--- src/rtl/cpu_pkg.sv ---
`default_nettype none
// ---------------------------------------------------------------------------
// cpu_pkg : shared fetch-path types and constants        rev 1.0
// ---------------------------------------------------------------------------
package cpu_pkg;

  localparam int CPU_ADDR_W = 32;
  localparam int INSTR_W    = 32;

  localparam logic [CPU_ADDR_W-1:0] CPU_RESET_PC = '0;
  localparam logic [INSTR_W-1:0]    NOP_INSTR    = 32'h0;

  typedef struct packed {
    logic [CPU_ADDR_W-1:0] pc;
    logic [INSTR_W-1:0]    instr;
  } fetch_entry_t;

endpackage
`default_nettype wire

--- src/rtl/fetch_fifo.sv ---
`default_nettype none
// ---------------------------------------------------------------------------
// fetch_fifo : small synchronous FIFO with flush; dout reads zero when empty
// rev 1.0
// ---------------------------------------------------------------------------
module fetch_fifo
  import cpu_pkg::*;
#(
  parameter int  DEPTH   = 2,
  parameter type ENTRY_T = fetch_entry_t,
  localparam int CNT_W   = $clog2(DEPTH + 1)
) (
  input  logic             clk,
  input  logic             rst_n,
  input  logic             push,
  input  logic             pop,
  input  logic             flush,
  input  ENTRY_T           din,
  output ENTRY_T           dout,
  output logic [CNT_W-1:0] count,
  output logic             empty,
  output logic             full
);

  localparam int PTR_W = $clog2(DEPTH);

  ENTRY_T           mem [DEPTH];
  logic [PTR_W-1:0] rd_ptr;
  logic [PTR_W-1:0] wr_ptr;
  logic             do_push;
  logic             do_pop;

  assign empty   = (count == '0);
  assign full    = (count == CNT_W'(DEPTH));
  assign do_pop  = pop & ~empty;
  // A full FIFO may still accept a push when the head leaves in the same cycle.
  assign do_push = push & (~full | do_pop);
  assign dout    = empty ? '0 : mem[rd_ptr];

  always_ff @(posedge clk or negedge rst_n) begin
    if (!rst_n) begin
      rd_ptr <= '0;
      wr_ptr <= '0;
      count  <= '0;
    end else if (flush) begin
      rd_ptr <= '0;
      wr_ptr <= '0;
      count  <= '0;
    end else begin
      if (do_push) wr_ptr <= wr_ptr + PTR_W'(1);
      if (do_pop)  rd_ptr <= rd_ptr + PTR_W'(1);
      count <= count + CNT_W'(do_push) - CNT_W'(do_pop);
    end
  end

  always_ff @(posedge clk) begin
    if (do_push && !flush) mem[wr_ptr] <= din;
  end

  always_ff @(posedge clk) begin
    if (rst_n) assert (count <= CNT_W'(DEPTH));
  end

endmodule
`default_nettype wire

--- src/rtl/instr_fetch_stage.sv ---
`default_nettype none
// ---------------------------------------------------------------------------
// instr_fetch_stage : PC register, imem addressing, fetch buffer to decode
// rev 1.0
// ---------------------------------------------------------------------------
module instr_fetch_stage
  import cpu_pkg::*;
#(
  parameter int                ADDR_W     = CPU_ADDR_W,
  parameter logic [ADDR_W-1:0] RESET_PC   = ADDR_W'(CPU_RESET_PC),
  parameter logic [ADDR_W-1:0] PC_LIMIT   = ADDR_W'(2048),
  parameter int                FIFO_DEPTH = 2
) (
  input  logic               clk_signal,
  input  logic               reset_n,
  output logic [ADDR_W-1:0]  imem_addr,
  input  logic [INSTR_W-1:0] imem_data,
  input  logic               redirect_valid,
  input  logic [ADDR_W-1:0]  redirect_pc,
  input  logic               dec_ready,
  output logic               dec_valid,
  output logic [INSTR_W-1:0] dec_instr,
  output logic [ADDR_W-1:0]  dec_pc,
  output logic               fetch_idle
);

  localparam int CNT_W = $clog2(FIFO_DEPTH + 1);

  typedef struct packed {
    logic [ADDR_W-1:0]  pc;
    logic [INSTR_W-1:0] instr;
  } entry_t;

  logic [ADDR_W-1:0] pc_q;
  logic [CNT_W-1:0]  fifo_count;
  logic              fifo_empty;
  logic              fifo_full;
  logic              in_range;
  logic              deq;
  logic              enq;
  entry_t            fetch_in;
  entry_t            head;

  assign imem_addr  = pc_q;
  assign in_range   = (pc_q <= PC_LIMIT);
  assign dec_valid  = (fifo_count != '0);
  assign deq        = dec_valid & dec_ready;
  // Redirect wins: the word at pc_q in a redirect cycle is wrong-path.
  assign enq        = ~redirect_valid & in_range & (~fifo_full | deq);
  assign fetch_in   = '{pc: pc_q, instr: imem_data};
  assign dec_pc     = head.pc;
  assign dec_instr  = head.instr;
  assign fetch_idle = ~in_range & fifo_empty;

  always_ff @(posedge clk_signal or negedge reset_n) begin
    if (!reset_n) begin
      pc_q <= RESET_PC;
    end else if (redirect_valid) begin
      pc_q <= redirect_pc;
    end else if (enq) begin
      pc_q <= pc_q + ADDR_W'(1);
    end
  end

  fetch_fifo #(
    .DEPTH   (FIFO_DEPTH),
    .ENTRY_T (entry_t)
  ) u_fetch_fifo (
    .clk   (clk_signal),
    .rst_n (reset_n),
    .push  (enq),
    .pop   (deq),
    .flush (redirect_valid),
    .din   (fetch_in),
    .dout  (head),
    .count (fifo_count),
    .empty (fifo_empty),
    .full  (fifo_full)
  );

endmodule
`default_nettype wire

--- config.mk ---
export PLATFORM = ihp-sg13g2
export DESIGN_NAME = instr_fetch_stage
export DESIGN_NICKNAME = d
export VERILOG_FILES = /design/src/rtl/cpu_pkg.sv /design/src/rtl/fetch_fifo.sv /design/src/rtl/instr_fetch_stage.sv
export SDC_FILE = /design/constraint.sdc
export NUM_CORES = 1
export LEC_CHECK = 0
export BUFFER_PORTS_ARGS = -buffer_cell sg13g2_buf_4
export CAP_MARGIN = 0
export CORE_MARGIN = 17
export CORE_UTILIZATION = 40
export DETAILED_ROUTE_END_ITERATION = 16
export PLACE_DENSITY = 0.77
export SYNTH_ARGS = -nofsm -noshare
export SYNTH_HDL_FRONTEND = slang
export SYNTH_SLANG_ARGS = --single-unit
--- constraint.sdc ---
create_clock -name clk_signal -period 1.5 [get_ports clk_signal]
set_input_delay 0.45 -clock clk_signal [delete_from_list [all_inputs] [get_ports clk_signal]]
set_output_delay 0.45 -clock clk_signal [all_outputs]
set_load 0.01 [all_outputs]
==> impl_metrics.tcl, run 1 <==
set metrics [dict create \
    outcome "complete, but fails checks" \
    violations "fanout limit, setup timing" \
    cp-start-kind "register" \
    synth.most_common_cell "dfrbpq_1" \
    drv_fanout 1 \
    synth_cell_types 31 \
    synth_common_cells "dfrbpq_1 (164), mux2_1 (108), nand2_1 (79)" \
    clk_latency_ns 0.37 \
    num_vias 6098 \
    grt_use_metal3_pct 13.38 \
    finalPower_mw 11.30 \
    routed-wl-metal4_microns 460 \
    holdBufCountCts 0 \
    startpoint "imem_addr[19]" \
    grt_max_degree 17 \
    yosysWarnings 1 \
    cts_tree "built" \
    synth_comb_area_leader "simple AND/OR/NAND/NOR gates" \
    worstPathArrival_ns 1.24 \
    use_metal4_pct 0 \
    antenna_found_initial 0 \
    ios 166 \
    track_usage_pct 8.452 \
    fillers 1430 \
    crit_cells 6 \
    ant_nets 0 \
    critPathKind "register to output port" \
    r2r_slack_ns -0.02 \
    rows 48 \
    worst_path_largest_cell_delay_ns 0.20 \
    crit_end "fetch_idle" \
    synth_compound_area_share_pct 6.218 \
    holdPathStages 2 \
    clk_path_buf_depth 3 \
    path_buf_inv 2 \
    synth-xor-area-share_pct 0.1043 \
    grt_setup_unrepaired "yes" \
    nWellTaps 0 \
    relSlewSlack_pct 90.47 \
    wl_metal3_microns 13450 \
    cts_sinks 164 \
    dieArea_sq_um 48630 \
    multi_input_area_sq_um 5690 \
    io_buffer_count 165 \
    cts_max_level 5 \
    critical_path.cell_chain "nor4_2 -> nand3_1 -> buf_2 -> nor2_2 -> a21oi_2 -> buf_4" \
    fin_crit_sh_pct 112.4 \
    finClkSkew_ns 0.007433 \
    drt-initial-drc-count 304 \
    die_x_microns 220.5 \
    final_util_pct 66.11 \
    diodes 0 \
    layout-drive-gt1-share_pct 35.17 \
    power.leakage_nw 983.0 \
    via_per_inst 5.335 \
    p_per_area_nw_per_um2 506.0 \
    required_ns 1.05 \
    drc 0 \
    yosysTopAreaCell "dfrbpq_1" \
    cts_root_buf "buf_8" \
    place.gp.congestion 0.5657 \
    seq_area_frac_synth_pct 57.73 \
    setup_viol 102 \
    critPathCaptureType "output port" \
    min_path_type "input pin to register" \
    core_area_sq_um 33790 \
    synth-seq-cells 164 \
    overflow 0 \
    metal2_usage_pct 21.23 \
    cp_top_family "simple AND/OR/NAND/NOR gates" \
    syn-cell-area_sq_um 13920 \
    syn-instance-count 700 \
    wl_metal2_microns 17220 \
    gr-max-usage-layer "Metal2" \
    synthMuxAreaShare_pct 14.08 \
    grt_pass1_vias 6658 \
    grt_pass1_wl_microns 47560 \
    worst_slew_pin_slew_ns 0.2390 \
    drv_slew 0 \
    cts_buffers 49 \
    hold_viol_final 0 \
    yosys.area_share.simple_pct 17.30 \
    r2r_cells 10 \
    reg2reg_from "imem_addr[19]" \
    start_util_pct 41.18 \
    synth_area_per_cell_sq_um 19.88 \
    clkTransAtPathRegs_ns 0.03 \
    die_h_microns 220.5 \
    synthTopCellsByArea "dfrbpq_1 (58%), mux2_1 (14%), a21oi_1 (4.6%), nand2b_1 (4.3%), nand2_1 (4.1%)" \
    synth_ff_type "dfrbpq_1" \
    final-seq-area_sq_um 8043 \
    wire_per_inst_microns 27.23 \
    fin_crit_ns 1.686 \
    wirelength_microns 31120 \
    drv_cap 0 \
    setup_slack_ns -0.1862 \
    syn2layout_area_growth_pct 60.53 \
    r2r_end "u_fetch_fifo.mem[1][11]" \
    synth.top_cell.area_share_pct 57.73 \
    hpwl_microns 21690 \
    fmax_mhz 593.1 \
    crit_fanout 3 \
    dr.pass1.iters 4 \
    slowest_stage "dfrbpq_2" \
    nets 1209 \
    ir_drop_v 0.006467 \
]
==> worst min path at each step <==
stage,startpoint,to
floorplan,u_fetch_fifo.mem[1][61],u_fetch_fifo.mem[1][61]
global placement,u_fetch_fifo.mem[1][51],u_fetch_fifo.mem[1][51]
detailed placement,u_fetch_fifo.mem[1][46],u_fetch_fifo.mem[1][46]
CTS,redirect_valid,u_fetch_fifo.rd_ptr
global route,redirect_valid,u_fetch_fifo.rd_ptr
finish,redirect_valid,u_fetch_fifo.rd_ptr
==> per-stage QoR <==
stage	hold WS [ns]	cell area (sq um)	TNS (ns)	std cells	setup slack, ns
3_3_place_gp	0.2638	17710	-0.00008216	1053	-0.00008216
6_report	0.2389	22340	-6.192	1143	-0.1862
4_1_cts	0.2216	21660	-15.76	1143	-0.2192
2_1_floorplan	0.2545	14840	0	827	0.03671
3_5_place_dp	0.2647	17720	-0.3908	1055	-0.06900
5_1_grt	0.2134	22340	-24.12	1143	-0.3129
==> flip-flops by register name (all words and copies together) (netlist names) <==
register,flops
u_fetch_fifo.count,2
u_fetch_fifo.wr_ptr,1
imem_addr,32
u_fetch_fifo.rd_ptr,1
u_fetch_fifo.mem,128
==> cell usage in the layout (no fill, tap or decap), types with 4 or more instances in the layout <==
master / instances
dfrbpq_1: 159
tiehi: 128
buf_4: 120
buf_8: 110
mux2_1: 108
a21oi_2: 65
nand2_1: 64
nand2b_1: 63
buf_1: 63
buf_16: 59
and2_1: 44
nand3_1: 27
nand2_2: 16
buf_2: 15
inv_1: 12
o21ai_1: 11
nand4_1: 10
nor3_1: 9
nor2_1: 7
nor4_1: 6
a22oi_1: 6
nor4_2: 5
nor2b_1: 5
a21oi_1: 5
dfrbpq_2: 5
a21o_1: 4
==> kinds of logic after synthesis <==
group | count (synthesis)
buf+inv | 64
compound gates | 92
other cells | 1
simple gates | 270
xor+xnor | 1
mux | 108
flops | 164
==> area by class of cell <==
class                   count  share of cell area (%)
flip-flops and latches    164                   36.00
inverters                   9                  0.2274
clock buffers              49                   6.733
tie cells                 128                   4.158
clock inverters             4                 0.09746
multi-input cells         471                   25.47
repair buffers            318                   27.31
==> power breakdown <==
group / internal (mW) / switching (mW)
clock: 3.17 / 1.45
combinational: 0.292 / 0.289
sequential: 6.05 / 0.0597
==> routing by layer <==
metal / part of all wire, % / vias up
Metal1: - / 3295
Metal2: 55 / 2722
Metal3: 43 / 81
Metal4: 1.5 / 0
Metal5: 0 / -
==> worst reg2reg max path, stage by stage (launching register included) <==
cell	delay, ns
dfrbpq_2	0.20
nor4_2	0.17
nand3_1	0.16
buf_2	0.12
buf_1	0.07
nor3_2	0.11
nand4_1	0.13
buf_4	0.13
buf_16	0.10
buf_16	0.09
mux2_1	0.13
==> what timing repair did <==
item,4_1_cts,5_1_grt
endpoints found under the setup margin,83,204
pin swaps,65,28
endpoints found under the hold margin,0,0
setup buffers,36,17
gates resized for setup,257,76
Power figures use the tool's default switching activity.
==> run 2: changes to the inputs <==
Settings changed: CELL_PAD_IN_SITES_DETAIL_PLACEMENT set to 1, CELL_PAD_IN_SITES_GLOBAL_PLACEMENT set to 2, CORE_UTILIZATION 40 to 34, PLACE_DENSITY 0.77 to 0.89.
==> impl_metrics.tcl, run 2 (synthesis gave the netlist of run 1 again) <==
set metrics [dict create \
    outcome "complete, but fails checks" \
    violations "fanout limit, setup timing" \
    ios 166 \
    setup_slack_ns -0.1435 \
    internal_power_mw 9.513 \
    via_per_inst 5.310 \
    dp.cells 1055 \
    min_path_type "input pin to register" \
    r2r_slack_ns -0.07 \
    p_seq_share_pct 53.8 \
    required_ns 1.05 \
    cts_max_level 5 \
    track_usage_pct 7.695 \
    antenna_found_initial 0 \
    hold_viol_final 0 \
    worst_slew_pin_slew_ns 0.2563 \
    fin_crit_sh_pct 109.6 \
    p_comb_share_pct 5.2 \
    fin_crit_ns 1.644 \
    io_buffer_count 165 \
    overflow 0 \
    critPathKind "register to output port" \
    drv_cap 0 \
    ir_drop_v 0.008734 \
    critPathCaptureType "output port" \
    holdWs_ns 0.2374 \
    placed_area_sq_um 17710 \
    switchingPower_mw 1.838 \
    dr.pass1.iters 4 \
    cts_sinks 164 \
    dieArea_sq_um 55840 \
    cp-start-kind "register" \
    num_vias 6106 \
    finalPower_mw 11.35 \
    wire_per_inst_microns 28.92 \
    grt_max_degree 17 \
    regMostFlops "u_fetch_fifo.mem" \
    die_x_microns 236.3 \
    reg2reg_from "imem_addr[12]" \
    p_per_area_nw_per_um2 497.4 \
    relSlewSlack_pct 89.78 \
    setup_viol 169 \
    fmax_mhz 608.5 \
    multi_input_area_sq_um 5735 \
    grt_pass1_wl_microns 49560 \
    nWellTaps 0 \
    clkPwrFrac_pct 40.9 \
    start_util_pct 34.46 \
    power.leakage_nw 1240 \
    drv_fanout 1 \
    swShare_pct 16.19 \
    clk_path_buf_depth 3 \
    fillers 2396 \
    clk_latency_ns 0.37 \
    drt-initial-drc-count 281 \
    diodes 0 \
    min_from "redirect_valid" \
    layout-drive-gt1-share_pct 36.43 \
    ant_nets 0 \
    grt_pass1_vias 6963 \
    cts_tree "built" \
    drv_slew 0 \
    cts_buffers 49 \
    place_ws_ns -0.06626 \
    syn2layout_area_growth_pct 64.02 \
    largest_reg_flops 128 \
    layout_common_cells "dfrbpq_1 (155), tiehi (128), buf_8 (123), buf_4 (111), mux2_1 (108)" \
    rows 53 \
    r2r_cells 9 \
    wirelength_microns 33250 \
    fin_area_sq_um 22830 \
    r2r_end "u_fetch_fifo.mem[0][23]" \
    hpwl_microns 23450 \
    die_h_microns 236.3 \
    finClkSkew_ns 0.005826 \
    crit_fanout 2 \
    nets 1216 \
    grt_setup_unrepaired "yes" \
    hold_path_end "u_fetch_fifo.rd_ptr" \
    cts_root_buf "buf_8" \
    stdcell_count 1150 \
    holdPathStages 2 \
    drc 0 \
    layout_commonest_cell "dfrbpq_1" \
    final-seq-area_sq_um 8050 \
    clkTransAtPathRegs_ns 0.03 \
    core_area_sq_um 40390 \
    place.gp.congestion 0.5580 \
    worstPathArrival_ns 1.19 \
]
run 2: cell types whose count changed in the layout (fill, tap and decap cells not counted), moves of 4 or more:
cell and change:
dfrbpq_2 +4, dfrbpq_1 -4, buf_16 +6, buf_8 +13
buf_4 -9
run 2: power groups by stage:
stage,clock network [mW],registers [mW],logic [mW]
2_1_floorplan,0,6.16,0.216
3_3_place_gp,0,6.14,0.564
3_5_place_dp,0,6.15,0.572
4_1_cts,4.69,6.11,0.584
5_1_grt,4.91,6.12,0.657
6_report,4.65,6.11,0.594
run 2: stage by stage:
stage	util, %	TNS [ns]
2_1_floorplan	-	0
3_3_place_gp	43.81	-0.3693
3_5_place_dp	43.84	-2.547
4_1_cts	54.39	-15.24
5_1_grt	56.51	-29.28
6_report	56.51	-8.842
run 2: routing by layer:
layer,vias up,wire [microns],GRT usage (%),share of wire [%]
Metal5,-,0,0,0
Metal3,85,14120,12.21,42
Metal4,0,660,0.1320,2.0
Metal2,2721,18470,19.15,56
Metal1,3300,-,-,-
run 2: timing repair:
action | 4_1_cts | 5_1_grt
pin swaps | 55 | 40
hold buffers | 0 | 0
gates resized for setup | 289 | 94
endpoints found under the hold margin | 0 | 0
setup buffers | 35 | 19
endpoints found under the setup margin | 140 | 207
run 2: layout make-up:
| type | instances | share of cell area, % |
|---|---|---|
| clock buffers | 49 | 6.590 |
| inverters | 9 | 0.2703 |
| tie cells | 128 | 4.070 |
| flip-flops and latches | 164 | 35.27 |
| multi-input cells | 471 | 25.13 |
| repair buffers | 325 | 28.58 |
| clock inverters | 4 | 0.09539 |
run 2: how the worst max path moves through the flow:
stage | cells past startpoint | start | slack (ns) | end
floorplan | 8 | dec_ready | 0.04 | u_fetch_fifo.mem[0][10]
global placement | 7 | imem_addr[15] | -0.03 | u_fetch_fifo.mem[0][49]
detailed placement | 7 | imem_addr[28] | -0.07 | u_fetch_fifo.mem[0][46]
CTS | 5 | imem_addr[25] | -0.17 | fetch_idle
global route | 6 | imem_addr[12] | -0.25 | fetch_idle
finish | 6 | imem_addr[12] | -0.14 | fetch_idle
run 2: worst max-delay path: stages, from the launching register on:
cell	delay, ns
dfrbpq_2	0.19
nor4_2	0.18
nand3_1	0.12
buf_2	0.11
nor2_2	0.08
a21oi_2	0.07
buf_4	0.08
==> run 3: changes to the inputs <==
Settings changed: RECOVER_POWER set to 100.
==> impl_metrics.tcl, run 3 (synthesis gave the netlist of run 1 again) <==
set metrics [dict create \
    outcome "complete, but fails checks" \
    violations "fanout limit, setup timing" \
    fmax_mhz 608.0 \
    ant_nets 0 \
    rows 53 \
    grt_setup_unrepaired "yes" \
    hold_viol_final 0 \
    hpwl_microns 23450 \
    wire_per_inst_microns 28.96 \
    regMostFlops "u_fetch_fifo.mem" \
    drt-initial-drc-count 276 \
    die_x_microns 236.3 \
    cts_root_buf "buf_8" \
    layout_common_cells "dfrbpq_1 (155), tiehi (128), buf_8 (123), mux2_1 (108), buf_4 (99)" \
    drc 0 \
    place_ws_ns -0.06626 \
    start_util_pct 34.46 \
    io_buffer_count 165 \
    dr.pass1.iters 5 \
    power.leakage_nw 1241 \
    layout-drive-gt1-share_pct 35.30 \
    layout_commonest_cell "dfrbpq_1" \
    setup_viol 169 \
    overflow 0 \
    final_util_pct 56.38 \
    clk_path_buf_depth 3 \
    via_per_inst 5.319 \
    path_buf_inv 2 \
    stdcell_count 1150 \
    syn2layout_area_growth_pct 63.64 \
    largest_reg_flops 128 \
    ios 166 \
    worst_path_largest_cell_delay_ns 0.19 \
    grt_pass1_vias 6963 \
    min_path_type "register to register" \
    nWellTaps 0 \
    place.gp.congestion 0.5580 \
    fin_crit_sh_pct 109.7 \
    relSlewSlack_pct 89.79 \
    hold_path_end "u_fetch_fifo.mem[0][57]" \
    r2r_end "u_fetch_fifo.mem[0][23]" \
    fin_crit_ns 1.645 \
    clkTransAtPathRegs_ns 0.03 \
    required_ns 1.05 \
    r2r_slack_ns -0.07 \
    slowest_stage "dfrbpq_2" \
    wirelength_microns 33300 \
    r2r_cells 9 \
    num_vias 6117 \
    grt_pass1_wl_microns 49560 \
    drv_fanout 1 \
    die_h_microns 236.3 \
    critPathKind "register to output port" \
    cts_max_level 5 \
    fin_tns_setup_ns -9.046 \
    finClkSkew_ns 0.006140 \
    critical_path.cell_chain "nor4_2 -> nand3_1 -> buf_2 -> nor2_2 -> a21oi_2 -> buf_4" \
    cts_tree "built" \
    cp-start-kind "register" \
    final-seq-area_sq_um 8050 \
    clk_latency_ns 0.37 \
    critPathCaptureType "output port" \
    grt_max_degree 17 \
    ir_drop_v 0.008715 \
    drv_cap 0 \
    multi_input_area_sq_um 5735 \
    reg2reg_from "imem_addr[12]" \
    worst_slew_pin_slew_ns 0.2561 \
    min_from "u_fetch_fifo.mem[0][57]" \
    drv_slew 0 \
    fillers 2404 \
    diodes 0 \
    nets 1216 \
    setup_slack_ns -0.1448 \
    dp.cells 1055 \
    p_per_area_nw_per_um2 498.0 \
    cts_sinks 164 \
    core_area_sq_um 40390 \
    dieArea_sq_um 55840 \
    worstPathArrival_ns 1.19 \
    holdWs_ns 0.2697 \
    cts_buffers 49 \
    holdPathStages 1 \
    cp_top_family "simple AND/OR/NAND/NOR gates" \
    crit_fanout 2 \
    antenna_found_initial 0 \
    track_usage_pct 7.695 \
]
-- run 3: cell count changes in the layout (fill, tap and decap cells not counted) --
cell,before,now
buf_4,111,99
dlygate4sd2_1,0,5
buf_2,12,11
buf_1,63,71
-- run 3: worst max path at each step --
| stage | startpoint | endpoint | slack, ns | cells past startpoint |
|---|---|---|---|---|
| after floorplan | dec_ready | u_fetch_fifo.mem[0][10] | 0.04 | 8 |
| after global placement | imem_addr[15] | u_fetch_fifo.mem[0][49] | -0.03 | 7 |
| after detailed placement | imem_addr[28] | u_fetch_fifo.mem[0][46] | -0.07 | 7 |
| after CTS | imem_addr[25] | fetch_idle | -0.17 | 5 |
| after global routing | imem_addr[12] | fetch_idle | -0.25 | 6 |
| final | imem_addr[12] | fetch_idle | -0.14 | 6 |
-- run 3: area by class of cell --
class | count | share of cell area, %
Tie cell | 128 | 4.079
Clock buffer | 49 | 6.605
Clock inverter | 4 | 0.09561
Multi-Input combinational cell | 471 | 25.19
Inverter | 9 | 0.2709
Timing Repair Buffer | 325 | 28.41
Sequential cell | 164 | 35.35
-- run 3: where the power goes --
group          switching (mW)  total [mW]  internal (mW)
Combinational           0.301       0.584          0.283
Sequential             0.0621        6.11           6.05
Clock                    1.48        4.65           3.17
-- run 3: repair_timing --
action	4_1_cts	5_1_grt
gates resized for setup	289	94
setup buffers	35	19
hold buffers	0	0
pin swaps	55	40
gates cloned	0	0
endpoints found under the setup margin	140	207
-- run 3: layer usage --
layer / vias up / routed length (microns) / global-route usage, %
Metal2: 2736 / 18450 / 19.15
Metal3: 82 / 14200 / 12.21
Metal4: 0 / 652 / 0.1320
Metal5: - / 0 / 0
Metal1: 3299 / - / -
-- run 3: metrics by stage --
step / cell area, sq um / power [mW]
floorplan: 14840 / 6.378
global placement: 17690 / 6.706
global route: 22770 / 11.67
finish: 22770 / 11.34
detailed placement: 17710 / 6.720
CTS: 21970 / 11.38
